`config.mk`:
```
export PLATFORM = ihp-sg13g2
export DESIGN_NAME = uart_prog_loader
export DESIGN_NICKNAME = d
export VERILOG_FILES = /design/src/rtl/uart_prog_loader.sv
export SDC_FILE = /design/constraint.sdc
export NUM_CORES = 1
export LEC_CHECK = 0
export BUFFER_PORTS_ARGS = -buffer_cell sg13g2_buf_2
export CAP_MARGIN = 20
export CORE_UTILIZATION = 56
export DETAILED_ROUTE_END_ITERATION = 10
export GPL_TIMING_DRIVEN = 0
export PLACE_DENSITY_LB_ADDON = 0.12
export SYNTH_ARGS = -nofsm -noshare
export SYNTH_HDL_FRONTEND = slang
export SYNTH_SLANG_ARGS = --single-unit
```
`constraint.sdc`:
```
create_clock -name clk_50M -period 1.78 [get_ports clk_50M]
set_input_delay 0.089 -clock clk_50M [delete_from_list [all_inputs] [get_ports clk_50M]]
set_output_delay 0.089 -clock clk_50M [all_outputs]
set_load 0.02 [all_outputs]
```
`src/rtl/uart_prog_loader.sv`:
```
// Frame loader: pulls A5/LEN/data frames from a UART RX FIFO into instruction memory, answers ACK/NAK.
// Define LOADER_CHECKSUM_EN to require a trailing two's-complement checksum byte.
module uart_prog_loader #(
  parameter int MAX_WORDS   = 1024,
  parameter int TIMEOUT_CYC = 50000000
) (
  input  logic        clk_50M,
  input  logic        Rst,
  input  logic        prog,
  input  logic        rx_data_present,
  input  logic [7:0]  uart_dout,
  input  logic        tx_full,
  output logic        rx_ren,
  output logic        tx_wen,
  output logic [7:0]  uart_din,
  output logic        imem_en,
  output logic        imem_prog_ena,
  output logic [31:0] imem_addr,
  output logic [31:0] imem_din,
  output logic        busy,
  output logic        done,
  output logic        err,
  output logic [15:0] word_count
);
  localparam int TW = $clog2(TIMEOUT_CYC + 1);
  localparam logic [TW-1:0] TMR_LOAD = TW'(TIMEOUT_CYC - 1);
  localparam logic [7:0] SYNC_BYTE = 8'hA5;
  localparam logic [7:0] ACK_BYTE  = 8'h06;
  localparam logic [7:0] NAK_BYTE  = 8'h15;

  localparam logic [2:0] IDLE  = 3'd0;
  localparam logic [2:0] LEN0  = 3'd1;
  localparam logic [2:0] LEN1  = 3'd2;
  localparam logic [2:0] DATA  = 3'd3;
  localparam logic [2:0] WRITE = 3'd4;
  localparam logic [2:0] RESP  = 3'd6;
  localparam logic [2:0] FLUSH = 3'd7;
`ifdef LOADER_CHECKSUM_EN
  localparam logic [2:0] CSUM       = 3'd5;
  localparam logic [2:0] AFTER_DATA = CSUM;
`else
  localparam logic [2:0] AFTER_DATA = RESP;
`endif

  logic [2:0]    state;
  logic [15:0]   len;
  logic [31:0]   word;
  logic [1:0]    byte_idx;
  logic [TW-1:0] tmr;
  logic          nak;
  logic          consume;
  logic          pop;
  logic          timed_out;
  logic [15:0]   len_rx;
  logic [15:0]   wc_next;
`ifdef LOADER_CHECKSUM_EN
  logic [7:0]    sum;
  logic [7:0]    sum_add;
  assign sum_add = sum + uart_dout;
`endif

  always_comb begin
    consume = 1'b0;
    case (state)
      IDLE, LEN0, LEN1, DATA: consume = prog;
`ifdef LOADER_CHECKSUM_EN
      CSUM: consume = prog;
`endif
      FLUSH: consume = 1'b1;  // draining an aborted frame must not depend on prog, which is already low
      default: consume = 1'b0;
    endcase
  end

  assign pop       = !Rst && rx_data_present && consume;
  assign timed_out = !pop && (tmr <= TW'(1)) && (state != IDLE) && (state != RESP);
  assign len_rx    = {uart_dout, len[7:0]};
  assign wc_next   = word_count + 16'd1;

  assign rx_ren        = pop;
  assign tx_wen        = !Rst && (state == RESP) && !tx_full;
  assign uart_din      = tx_wen ? (nak ? NAK_BYTE : ACK_BYTE) : 8'h00;
  assign imem_en       = !Rst && (state == WRITE);
  assign imem_prog_ena = imem_en;
  assign imem_addr     = {14'd0, word_count, 2'b00};
  assign imem_din      = word;

  always_ff @(posedge clk_50M) begin
    if (Rst) begin
      state      <= IDLE;
      len        <= '0;
      word       <= '0;
      byte_idx   <= '0;
      tmr        <= '0;
      nak        <= 1'b0;
      busy       <= 1'b0;
      done       <= 1'b0;
      err        <= 1'b0;
      word_count <= '0;
`ifdef LOADER_CHECKSUM_EN
      sum        <= '0;
`endif
    end else begin
      if (pop) tmr <= TMR_LOAD;
      else if (tmr != '0) tmr <= tmr - TW'(1);

      case (state)
        IDLE: begin
          if (pop && uart_dout == SYNC_BYTE) begin
            state      <= LEN0;
            busy       <= 1'b1;
            done       <= 1'b0;
            err        <= 1'b0;
            nak        <= 1'b0;
            word_count <= '0;
            byte_idx   <= '0;
`ifdef LOADER_CHECKSUM_EN
            sum        <= '0;
`endif
          end
        end
        LEN0, LEN1, DATA: begin
          if (!prog) begin
            state <= FLUSH; err <= 1'b1; nak <= 1'b1;
          end else if (timed_out) begin
            state <= RESP; err <= 1'b1; nak <= 1'b1;
          end else if (pop) begin
`ifdef LOADER_CHECKSUM_EN
            sum <= sum_add;
`endif
            if (state == LEN0) begin
              len[7:0] <= uart_dout;
              state    <= LEN1;
            end else if (state == LEN1) begin
              len[15:8] <= uart_dout;
              if (len_rx == '0) state <= AFTER_DATA;
              else if ({1'b0, len_rx} > 17'(MAX_WORDS)) begin
                state <= RESP; err <= 1'b1; nak <= 1'b1;
              end else state <= DATA;
            end else begin
              word     <= {uart_dout, word[31:8]};
              byte_idx <= byte_idx + 2'd1;
              if (byte_idx == 2'd3) state <= WRITE;
            end
          end
        end
        WRITE: begin
          // the strobe is already on the bus this cycle, so the word counts even if we abort now
          word_count <= wc_next;
          if (!prog) begin
            state <= FLUSH; err <= 1'b1; nak <= 1'b1;
          end else if (timed_out) begin
            state <= RESP; err <= 1'b1; nak <= 1'b1;
          end else if (wc_next == len) state <= AFTER_DATA;
          else state <= DATA;
        end
`ifdef LOADER_CHECKSUM_EN
        CSUM: begin
          if (!prog) begin
            state <= FLUSH; err <= 1'b1; nak <= 1'b1;
          end else if (timed_out) begin
            state <= RESP; err <= 1'b1; nak <= 1'b1;
          end else if (pop) begin
            state <= RESP;
            if (sum_add != 8'h00) begin
              err <= 1'b1; nak <= 1'b1;
            end
          end
        end
`endif
        RESP: begin
          if (!tx_full) begin
            state <= IDLE;
            busy  <= 1'b0;
            done  <= !nak;
          end
        end
        FLUSH: begin
          if (!pop) state <= RESP;
        end
        default: state <= IDLE;
      endcase
    end
  end
endmodule

```
==> results.sh, run 1 <==
export IMPL_drt_total_wl_mm=22.6
export IMPL_ys_top_cells_by_area="dfrbpq_1 (46%), nand2_1 (7.6%), a21oi_1 (6.6%), buf_1 (5.5%), o21ai_1 (4.2%)"
export IMPL_worst_pin_slew_ps=447
export IMPL_cts_path_max_buffers=2
export IMPL_yosys_warnings=1
export IMPL_htree_levels=4
export IMPL_synth_compound_area_share_pct=13.1
export IMPL_status="complete, but fails checks"
export IMPL_maxCapViolations=0
export IMPL_worstReg2RegStart="word_count[1]"
export IMPL_fin_setup_tns_ps=0
export IMPL_clock_latency_ps=340
export IMPL_route_detailed_wl_per_inst_um=22.9
export IMPL_synth_area_mux_share_pct=1.57
export IMPL_min_to="state[1]"
export IMPL_drive_gt1_share_pct=14.8
export IMPL_antenna_left=0
export IMPL_initial_core_util_pct=57.9
export IMPL_fin_area_mm2=0.0131
export IMPL_finalSetupViolations=0
export IMPL_hold_viol=0
export IMPL_yosysMostFrequentCell="nand2_1"
export IMPL_portBuffers=87
export IMPL_yosys_area_share_simple_pct=27.6
export IMPL_synth_cell_types=34
export IMPL_whs_path_depth=4
export IMPL_seq_area_frac_synth_pct=46.2
export IMPL_clk_pin_slew_worst_paths_ps=40
export IMPL_cp_max_fo=8
export IMPL_synth_xor_area_share_pct=3.91
export IMPL_reg2reg_setup_slack_ps=90
export IMPL_ys_top_cells_by_count="nand2_1 (109), dfrbpq_1 (98), buf_1 (79)"
export IMPL_violations="max-fanout violations"
export IMPL_dp_hpwl_mm=17.7
export IMPL_grtUsageTotal_pct=10.4
export IMPL_antennaDiodeCount=0
export IMPL_fanout_violations=1
export IMPL_max_freq_ghz=0.593
export IMPL_cts_sinks=98
export IMPL_finClkSkew_ps=5.25
export IMPL_hp_start="tx_full"
export IMPL_p_leak_nw=369
export IMPL_timing_final_crit_period_ps=1690
export IMPL_relSlewSlack_pct=82.2
export IMPL_ios=108
export IMPL_grt_max_degree=17
export IMPL_dpl_instance_area_mm2=0.0122
export IMPL_path_class="reg2reg"
export IMPL_synth_area_mm2=0.0104
export IMPL_synthCells=702
export IMPL_taps=0
export IMPL_cts_root_buf="buf_4"
export IMPL_core_rowCount=35
export IMPL_required_ps=2010
export IMPL_ys_flop_type="dfrbpq_1"
export IMPL_syn2layout_area_growth_pct=25.5
export IMPL_drc_errors=0
export IMPL_worstPathArrival_ps=1910
export IMPL_dieArea_mm2=0.0293
export IMPL_die_x_um=171
export IMPL_startpoint_type="register"
export IMPL_power_density_mw_per_mm2=419
export IMPL_fin_crit_sh_pct=94.7
export IMPL_rr_endpoint="state[0]"
export IMPL_grt_overflow=0
export IMPL_holdWs_ps=100
export IMPL_gp_congestion=0.537
export IMPL_grt_setup_unrepaired="yes"
export IMPL_synth_comb_area_leader="simple AND/OR/NAND/NOR gates"
export IMPL_layout_nets=988
export IMPL_synth_top_area_share_pct=46.2
export IMPL_reg2reg_depth=11
export IMPL_drt_pass1_iterations=5
export IMPL_routed_via_density=5.62
export IMPL_cts_tree="built"
export IMPL_hold_class="in2reg"
export IMPL_die_h_um=171
export IMPL_slew_violations=0
export IMPL_peakVddDrop_mv=6.29
export IMPL_drt_iter0_markers=496
export IMPL_yosys_area_top_type="dfrbpq_1"
export IMPL_final_util_pct=72.6
export IMPL_ys_ff_latch=98
export IMPL_cts_buffers=17
export IMPL_grt_pass1_wl_mm=35.2
export IMPL_num_vias=5550
export IMPL_coreArea_mm2=0.0180
export IMPL_antenna_found_initial=0
export IMPL_grt_pass1_vias=5430
export IMPL_critPathCaptureType="register"
export IMPL_syn_avg_cell_area_um2=14.8
[per-layer routing]
metal	share of wire [%]	GRT usage (%)	wire length [µm]
Metal5	0.088	0	20
Metal3	43	15.8	9670
Metal2	53	26.9	12000
Metal4	3.9	0.0155	877
[worst max-delay path: stages (launching register included)]
cell and delay [ps]:
dfrbpq_2 190, buf_4 90, buf_8 80, nand4_1 150, buf_2 150, buf_1 90, nor4_2 200, xnor2_1 130
nor4_2 190, buf_1 110, nand4_1 100, and2_1 90
[timing repair]
action | in CTS | in global routing
pin swaps | 3 | 9
setup endpoints to repair | 5 | 19
hold buffers | 8 | 0
resized for setup | 7 | 15
endpoints found under the hold margin | 20 | 0
setup buffers | 4 | 12
[layout make-up]
class	count	area, µm²
Fill cell	868	4920
Timing Repair Buffer	139	1280
Sequential cell	98	4800
Tie cell	118	856
Clock buffer	17	392
Inverter	16	87.1
Multi-Input combinational cell	497	4860
Clock inverter	14	76.2
Buffer	88	699
[cell families (layout without fill, tap and decap cells)]
| group | Yosys count | after routing |
|---|---|---|
| multiplexers | 9 | 9 |
| AO/OA/AOI/OAI | 142 | 142 |
| buffers and inverters | 105 | 274 |
| AND/OR/NAND/NOR | 318 | 318 |
| other | 2 | 118 |
| flip-flops | 98 | 98 |
| XOR/XNOR | 28 | 28 |
[worst max-delay path by stage]
stage	startpoint	end	depth (start not counted)	slack [ps]
6_report	word_count[1]	state[0]	11	90
4_1_cts	state[2]	imem_en	8	6
3_3_place_gp	word_count[4]	state[2]	9	10
2_1_floorplan	word_count[3]	state[0]	9	210
5_1_grt	word_count[9]	state[2]	8	-20
3_5_place_dp	word_count[1]	state[2]	10	-180
[state kept, by name, indices dropped and copies added, names as in the netlist]
name and cells:
tmr 26, len 16, word_count 16, byte_idx 2
busy 1, state 3, done 1, imem_din 32
nak 1
[power breakdown]
part	internal, mW	switching (mW)	total, mW
registers	3.17	0.0803	3.25
logic	0.377	0.555	0.933
clock network	0.702	0.584	1.29
[through the flow]
stage               worst slack [ps]  std cells  power (mW)
floorplan                        213        818        3.89
global placement                14.3        905        4.08
detailed placement              -179        933        4.14
CTS                             5.95        976        5.45
global route                   -23.1        987        5.68
finish                          94.6        987        5.47
[cells in the final DEF (no fill, tap or decap)]
| cell type | netlist | final |
|---|---|---|
| nor2b_2 | 1 | 2 |
| and4_1 | 6 | 6 |
| buf_2 | 3 | 99 |
| mux2_1 | 9 | 9 |
| xnor2_1 | 18 | 18 |
| nor3_1 | 22 | 21 |
| nor4_2 | 7 | 11 |
| nor2_2 | 0 | 1 |
| nand2_2 | 0 | 1 |
| nand3_1 | 12 | 12 |
| dfrbpq_2 | 0 | 1 |
| a22oi_1 | 3 | 3 |
| nand2_1 | 109 | 108 |
| xor2_1 | 10 | 10 |
| nor2b_1 | 23 | 22 |
| nand3b_1 | 4 | 4 |
| or2_1 | 7 | 7 |
| a21o_1 | 9 | 9 |
| nand4_1 | 13 | 13 |
| o21ai_1 | 48 | 48 |
| nor4_1 | 9 | 5 |
| nand2b_2 | 1 | 1 |
| and2_1 | 10 | 10 |
| nand2b_1 | 22 | 22 |
| buf_8 | 0 | 17 |
| nor2_1 | 53 | 52 |
| tiehi | 1 | 98 |
| buf_1 | 79 | 110 |
| dfrbpq_1 | 98 | 97 |
| inv_1 | 16 | 30 |
| and3_1 | 4 | 4 |
| or3_1 | 6 | 6 |
| tielo | 1 | 20 |
| or4_1 | 7 | 7 |
| nor3_2 | 2 | 3 |
| dlygate4sd3_1 | 0 | 8 |
| a21oi_1 | 76 | 76 |
| buf_4 | 7 | 10 |
| a221oi_1 | 6 | 6 |
(Power assumes the default switching activity.)
==> run 2, diff against run 1 <==
--- a/config.mk
+++ b/config.mk
@@ -5,12 +5,13 @@
 export SDC_FILE = /design/constraint.sdc
 export NUM_CORES = 1
 export LEC_CHECK = 0
+export ABC_AREA = 1
 export BUFFER_PORTS_ARGS = -buffer_cell sg13g2_buf_2
 export CAP_MARGIN = 20
 export CORE_UTILIZATION = 56
 export DETAILED_ROUTE_END_ITERATION = 10
 export GPL_TIMING_DRIVEN = 0
-export PLACE_DENSITY_LB_ADDON = 0.12
+export PLACE_DENSITY = 0.82
 export SYNTH_ARGS = -nofsm -noshare
 export SYNTH_HDL_FRONTEND = slang
 export SYNTH_SLANG_ARGS = --single-unit
==> run 2 against run 1 <==
Clock-buffer cell count increased by 1. Global-route usage increased by 0.27 points. Die area decreased by 7.0%. The flow finishes with violations (max-fanout violations, negative setup slack). Non-clock buffer count increased by 11. Synthesized area decreased by 8.8%. Cell area decreased by 2.5%. Combinational power increased by 52%. Clock skew about the same. First-iteration DRC count decreased by 16%. Total power increased by 11%. Largest cell class is now registers.
==> results.sh, run 2 <==
export IMPL_layout_setup_ws_ps=-207
export IMPL_reg2reg_setup_slack_ps=-210
export IMPL_reg2reg_depth=16
export IMPL_multi_input_area_mm2=0.00390
export IMPL_die_h_um=165
export IMPL_slew_violations=0
export IMPL_dieArea_mm2=0.0273
export IMPL_status="complete, but fails checks"
export IMPL_min_to="state[0]"
export IMPL_critPathBufInv=2
export IMPL_yosysMostFrequentCell="dfrbpq_1"
export IMPL_holdWs_ps=19.3
export IMPL_synth_top_area_share_pct=50.6
export IMPL_largest_reg_flops=32
export IMPL_finalSetupViolations=5
export IMPL_n_fill_cell=709
export IMPL_grt_max_degree=17
export IMPL_relSlewSlack_pct=87.1
export IMPL_cts_buffers=17
export IMPL_dp_slack_ps=-684
export IMPL_grtUsageTotal_pct=10.6
export IMPL_fin_setup_tns_ps=-507
export IMPL_ys_ff_latch=98
export IMPL_grt_pass1_wl_mm=33.1
export IMPL_drive_gt1_share_pct=21.6
export IMPL_taps=0
export IMPL_syn2layout_area_growth_pct=34.2
export IMPL_startpoint_type="register"
export IMPL_synthCells=660
export IMPL_gp_congestion=0.551
export IMPL_path_class="reg2reg"
export IMPL_maxCapViolations=0
export IMPL_p_leak_nw=330
export IMPL_path_delay_family="simple AND/OR/NAND/NOR gates"
export IMPL_critPathCaptureType="register"
export IMPL_layout_commonest_cell="buf_1"
export IMPL_coreArea_mm2=0.0167
export IMPL_peakVddDrop_mv=6.05
export IMPL_timing_final_crit_period_ps=1990
export IMPL_hold_class="in2reg"
export IMPL_slowest_stage="dfrbpq_2"
export IMPL_whs_path_depth=4
export IMPL_num_vias=5386
export IMPL_grt_overflow=0
export IMPL_hold_viol=0
export IMPL_clock_latency_ps=330
export IMPL_antenna_found_initial=0
export IMPL_core_rowCount=34
export IMPL_ios=108
export IMPL_grt_setup_unrepaired="yes"
export IMPL_initial_core_util_pct=57.0
export IMPL_worstPathArrival_ps=2200
export IMPL_layout_nets=980
export IMPL_drt_total_wl_mm=22.0
export IMPL_route_detailed_wl_per_inst_um=22.4
export IMPL_clk_pin_slew_worst_paths_ps=40
export IMPL_cp_max_fo=4
export IMPL_power_density_mw_per_mm2=477
export IMPL_portBuffers=86
export IMPL_seq_area_frac_synth_pct=50.6
export IMPL_fanout_violations=1
export IMPL_yosys_area_top_type="dfrbpq_1"
export IMPL_grt_pass1_vias=5077
export IMPL_max_stage_delay_ps=210
export IMPL_hp_start="prog"
export IMPL_drt_iter0_markers=417
export IMPL_routed_via_density=5.50
export IMPL_ys_flop_type="dfrbpq_1"
export IMPL_finClkSkew_ps=4.75
export IMPL_antennaDiodeCount=0
export IMPL_htree_levels=4
export IMPL_yosys_warnings=1
export IMPL_worstReg2RegStart="word_count[0]"
export IMPL_cts_path_max_buffers=2
export IMPL_drt_pass1_iterations=5
export IMPL_max_freq_ghz=0.503
export IMPL_cts_tree="built"
export IMPL_fin_crit_sh_pct=112
export IMPL_dpl_instance_area_mm2=0.0113
export IMPL_crit_chain="nand3_1 -> nor3_2 -> nand4_1 -> buf_2 -> nor3_2 -> nand3_1 -> nor3_2 -> buf_1 -> nand3_1 -> nand3_1 -> nand2_1 -> nand3_1 -> nand2_2 -> nand2_2 -> nand2_2 -> a21oi_2"
export IMPL_rr_endpoint="state[0]"
export IMPL_synth_cell_types=31
export IMPL_drc_errors=0
export IMPL_worst_pin_slew_ps=323
export IMPL_die_x_um=165
export IMPL_required_ps=1990
export IMPL_cpMostUsedCell="nand3_1"
export IMPL_ys_top_cells_by_area="dfrbpq_1 (51%), a21oi_1 (7.6%), o21ai_1 (6.6%), nand2_1 (6.4%), nand3_1 (5.0%)"
export IMPL_final_cell_mix="buf_1 (118), tiehi (98), buf_2 (97)"
export IMPL_fin_area_mm2=0.0127
export IMPL_dp_hpwl_mm=16.0
export IMPL_synth_area_mm2=0.00949
export IMPL_cts_root_buf="buf_4"
export IMPL_seqCellArea_mm2=0.00482
export IMPL_ys_top_cells_by_count="dfrbpq_1 (98), nand2_1 (84), inv_1 (80)"
export IMPL_violations="max-fanout violations, negative setup slack"
export IMPL_cts_sinks=98
export IMPL_power_mw=6.08
export IMPL_syn_avg_cell_area_um2=14.4
export IMPL_antenna_left=0
-- run 2: repair_timing --
action	in CTS	in global routing
hold buffers	5	0
pin swaps	14	32
endpoints found under the setup margin	98	87
resized for setup	48	65
endpoints found under the hold margin	8	0
setup buffers	26	36
-- run 2: layout make-up --
cell class,count,area share (%)
flip-flops and latches,98,37.8
plain buffers,64,4.48
clock buffers,18,3.14
repair buffers,174,12.9
multi-input cells,413,30.6
inverters,81,3.76
tie cells,118,6.73
clock inverters,14,0.599
-- run 2: per-layer routing --
metal / GRT usage [%] / wire, µm / part of all wire (%) / up-vias
Metal1: - / - / - / 2744
Metal3: 14.9 / 8410 / 38 / 251
Metal2: 29.1 / 12000 / 55 / 2386
Metal5: 0 / 69 / 0.31 / -
Metal4: 0.254 / 1520 / 6.9 / 5
-- run 2: worst max-delay path by stage --
stage	start	endpoint	slack (ps)	depth (start not counted)
2_1_floorplan	word_count[0]	state[0]	-120	14
3_3_place_gp	word_count[0]	state[0]	-360	14
3_5_place_dp	state[2]	imem_din[14]	-680	18
4_1_cts	word_count[0]	state[0]	-120	15
5_1_grt	word_count[0]	state[0]	-320	16
6_report	word_count[0]	state[0]	-210	16
-- run 2: worst reg2reg max path, stage by stage (launching register included) --
cell and delay (ps):
dfrbpq_2 210, nand3_1 150, nor3_2 130, nand4_1 110, buf_2 120, nor3_2 140, nand3_1 180, nor3_2 190
buf_1 110, nand3_1 100, nand3_1 80, nand2_1 70, nand3_1 60, nand2_2 60, nand2_2 40, nand2_2 50
a21oi_2 60
-- run 2: kinds of logic (layout without fill, tap and decap cells) --
kind of cell / after synthesis / after routing / synth area share, %
AO/OA/AOI/OAI: 159 / 159 / 15.7
AND/OR/NAND/NOR: 240 / 240 / 21.1
XOR/XNOR: 14 / 14 / 2.14
buffers and inverters: 147 / 351 / 10.3
other: 2 / 118 / 0.153
flip-flops: 98 / 98 / 50.6
-- run 2: report_power, final --
part / internal, mW / switching [mW] / total, mW
Combinational: 0.557 / 0.863 / 1.42
Sequential: 3.27 / 0.114 / 3.38
Clock: 0.708 / 0.570 / 1.28
-- run 2: through the flow --
stage                     utilization, %  cells
final                               76.4    980
after global routing                76.4    980
after CTS                           73.3    946
after detailed placement            67.7    884
after global placement              66.7    862
after floorplan                        -    776
==> run 3, diff against run 2 <==
--- a/config.mk
+++ b/config.mk
@@ -15,3 +15,4 @@
 export SYNTH_ARGS = -nofsm -noshare
 export SYNTH_HDL_FRONTEND = slang
 export SYNTH_SLANG_ARGS = --single-unit
+export TNS_END_PERCENT = 10
==> run 3 against run 2 <==
Final cell count shrank 1.3%. Cell area shrank 1.5%. The run still ends with max-fanout violations, negative setup slack unresolved. Maximum frequency grew 0.37%. Hold slack gained 4.0 ps. Clock power is essentially flat. Flip-flop and latch count is the same. Critical path depth shrank 3. Total power shrank 2.0%. Die area is the same. Non-clock buffer count shrank 13. Clock skew is essentially flat. Critical endpoint unchanged. Largest cell class unchanged.
==> results.sh, run 3 (synthesized netlist as in run 2, its figures left out) <==
export IMPL_status="complete, but fails checks"
export IMPL_violations="max-fanout violations, negative setup slack"
export IMPL_drt_total_wl_mm=21.6
export IMPL_holdWs_ps=23.2
export IMPL_drt_pass1_iterations=6
export IMPL_timing_final_crit_period_ps=1980
export IMPL_p_seq_share_pct=56.6
export IMPL_critPathCaptureType="register"
export IMPL_antenna_found_initial=0
export IMPL_clock_latency_ps=340
export IMPL_crit_chain="nor4_2 -> inv_1 -> nor3_1 -> nand3b_1 -> inv_2 -> nand4_1 -> nand2_1 -> inv_1 -> nand2_1 -> nand3_1 -> a21oi_2 -> nor2b_1 -> a21oi_2"
export IMPL_grt_max_degree=17
export IMPL_combinationalPowerShare_pct=21.8
export IMPL_p_sw_share_pct=25.2
export IMPL_syn2layout_area_growth_pct=32.2
export IMPL_reg2reg_depth=13
export IMPL_clk_pin_slew_worst_paths_ps=40
export IMPL_max_stage_delay_ps=210
export IMPL_whs_path_depth=4
export IMPL_power_density_mw_per_mm2=475
export IMPL_path_class="reg2reg"
export IMPL_num_vias=5287
export IMPL_cts_root_buf="buf_4"
export IMPL_worstReg2RegStart="tmr[20]"
export IMPL_die_x_um=165
export IMPL_internal_power_mw=4.45
export IMPL_worst_pin_slew_ps=354
export IMPL_layout_setup_ws_ps=-200
export IMPL_startpoint_type="register"
export IMPL_drt_iter0_markers=298
export IMPL_finalSetupViolations=5
export IMPL_dieArea_mm2=0.0273
export IMPL_cts_path_max_buffers=2
export IMPL_p_clk_share_pct=21.5
export IMPL_htree_levels=4
export IMPL_p_switching_mw=1.50
export IMPL_n_fill_cell=734
export IMPL_antennaDiodeCount=0
export IMPL_hp_start="prog"
export IMPL_dp_hpwl_mm=16.0
export IMPL_routedLengthmetal2_mm=12.0
export IMPL_portBuffers=86
export IMPL_required_ps=2000
export IMPL_grt_overflow=0
export IMPL_grtUsageTotal_pct=10.6
export IMPL_core_rowCount=34
export IMPL_cp_max_fo=5
export IMPL_layout_nets=967
export IMPL_cts_tree="built"
export IMPL_slowest_stage="dfrbpq_1"
export IMPL_rr_endpoint="state[0]"
export IMPL_hold_class="in2reg"
export IMPL_route_detailed_wl_per_inst_um=22.4
export IMPL_largest_reg_flops=32
export IMPL_final_cell_mix="buf_1 (104), buf_2 (98), tiehi (98)"
export IMPL_gp_congestion=0.551
export IMPL_grt_setup_unrepaired="yes"
export IMPL_final_util_pct=75.3
export IMPL_fin_crit_sh_pct=111
export IMPL_routed_via_density=5.47
export IMPL_wl_metal4_mm=1.25
export IMPL_drive_gt1_share_pct=20.5
export IMPL_maxCapViolations=0
export IMPL_reg2reg_setup_slack_ps=-200
export IMPL_coreArea_mm2=0.0167
export IMPL_grt_pass1_wl_mm=32.9
export IMPL_layout_commonest_cell="buf_1"
export IMPL_p_leak_nw=335
export IMPL_drc_errors=0
export IMPL_die_h_um=165
export IMPL_worstPathArrival_ps=2200
export IMPL_cts_buffers=17
export IMPL_initial_core_util_pct=57.0
export IMPL_ios=108
export IMPL_peakVddDrop_mv=6.82
export IMPL_max_freq_ghz=0.505
export IMPL_relSlewSlack_pct=85.9
export IMPL_grt_pass1_vias=5062
export IMPL_hold_viol=0
export IMPL_finClkSkew_ps=4.71
export IMPL_slew_violations=0
export IMPL_taps=0
export IMPL_antenna_left=0
export IMPL_fanout_violations=1
export IMPL_min_to="state[0]"
export IMPL_cts_sinks=98
export IMPL_dr_wl_metal3_mm=8.34
==> run 3: cell types whose count changed in the layout (fill, tap and decap cells not counted), moves of 3 or more <==
cell,delta
dfrbpq_1,+3
buf_4,+3
inv_2,-7
inv_1,+7
dfrbpq_2,-3
buf_1,-14
==> run 3: area by class of cell <==
cell class / count / area (µm²) / share of cell area, %
Sequential cell: 98 / 4810 / 38.3
Clock buffer: 18 / 399 / 3.18
Tie cell: 118 / 856 / 6.83
Timing Repair Buffer: 161 / 1510 / 12.1
Inverter: 81 / 466 / 3.72
Clock inverter: 14 / 76.2 / 0.608
Multi-Input combinational cell: 413 / 3870 / 30.8
Buffer: 64 / 553 / 4.41
==> run 3: worst max-delay path: cells and delay by family, from the launching register on <==
kind / cells / cell delay, ps
flip-flops: 1 / 210
buffers and inverters: 3 / 270
AND/OR/NAND/NOR: 8 / 1160
AO/OA/AOI/OAI: 2 / 230
==> run 3: timing repair <==
action	4_1_cts	5_1_grt
setup buffers	21	28
setup endpoints to repair	98	87
hold buffers	5	0
endpoints found under the hold margin	8	0
pin swaps	13	29
resized for setup	50	47
==> run 3: worst max path at each step <==
stage / startpoint / endpoint
after CTS: word_count[0] / state[0]
after global placement: word_count[0] / state[0]
final: tmr[20] / state[0]
after global routing: word_count[0] / state[0]
after detailed placement: state[2] / imem_din[14]
after floorplan: word_count[0] / state[0]
==> run 3: power groups by stage <==
stage | clock network [mW] | logic, mW | registers, mW
global placement | 0 | 1.01 | 3.38
finish | 1.28 | 1.30 | 3.37
detailed placement | 0 | 1.07 | 3.39
global route | 1.39 | 1.43 | 3.39
floorplan | 0 | 0.772 | 3.38
CTS | 1.30 | 1.16 | 3.36
==> run 3: metrics by stage <==
stage               setup WS, ps  TNS [ps]  power [mW]  instances  instance area (µm²)
floorplan                   -122      -238        4.15        776                10300
global placement            -356    -11940        4.39        862                11100
detailed placement          -684    -32050        4.46        884                11300
CTS                         -118      -256        5.82        941                12200
global route                -323     -3430        6.21        967                12500
finish                      -200      -554        5.95        967                12500
==> run 3: per-layer routing <==
metal,track usage [%],share of wire (%),vias to the layer above
Metal1,-,-,2720
Metal2,28.8,56,2339
Metal3,14.8,39,224
Metal4,0.288,5.8,4
Metal5,0,0.051,-
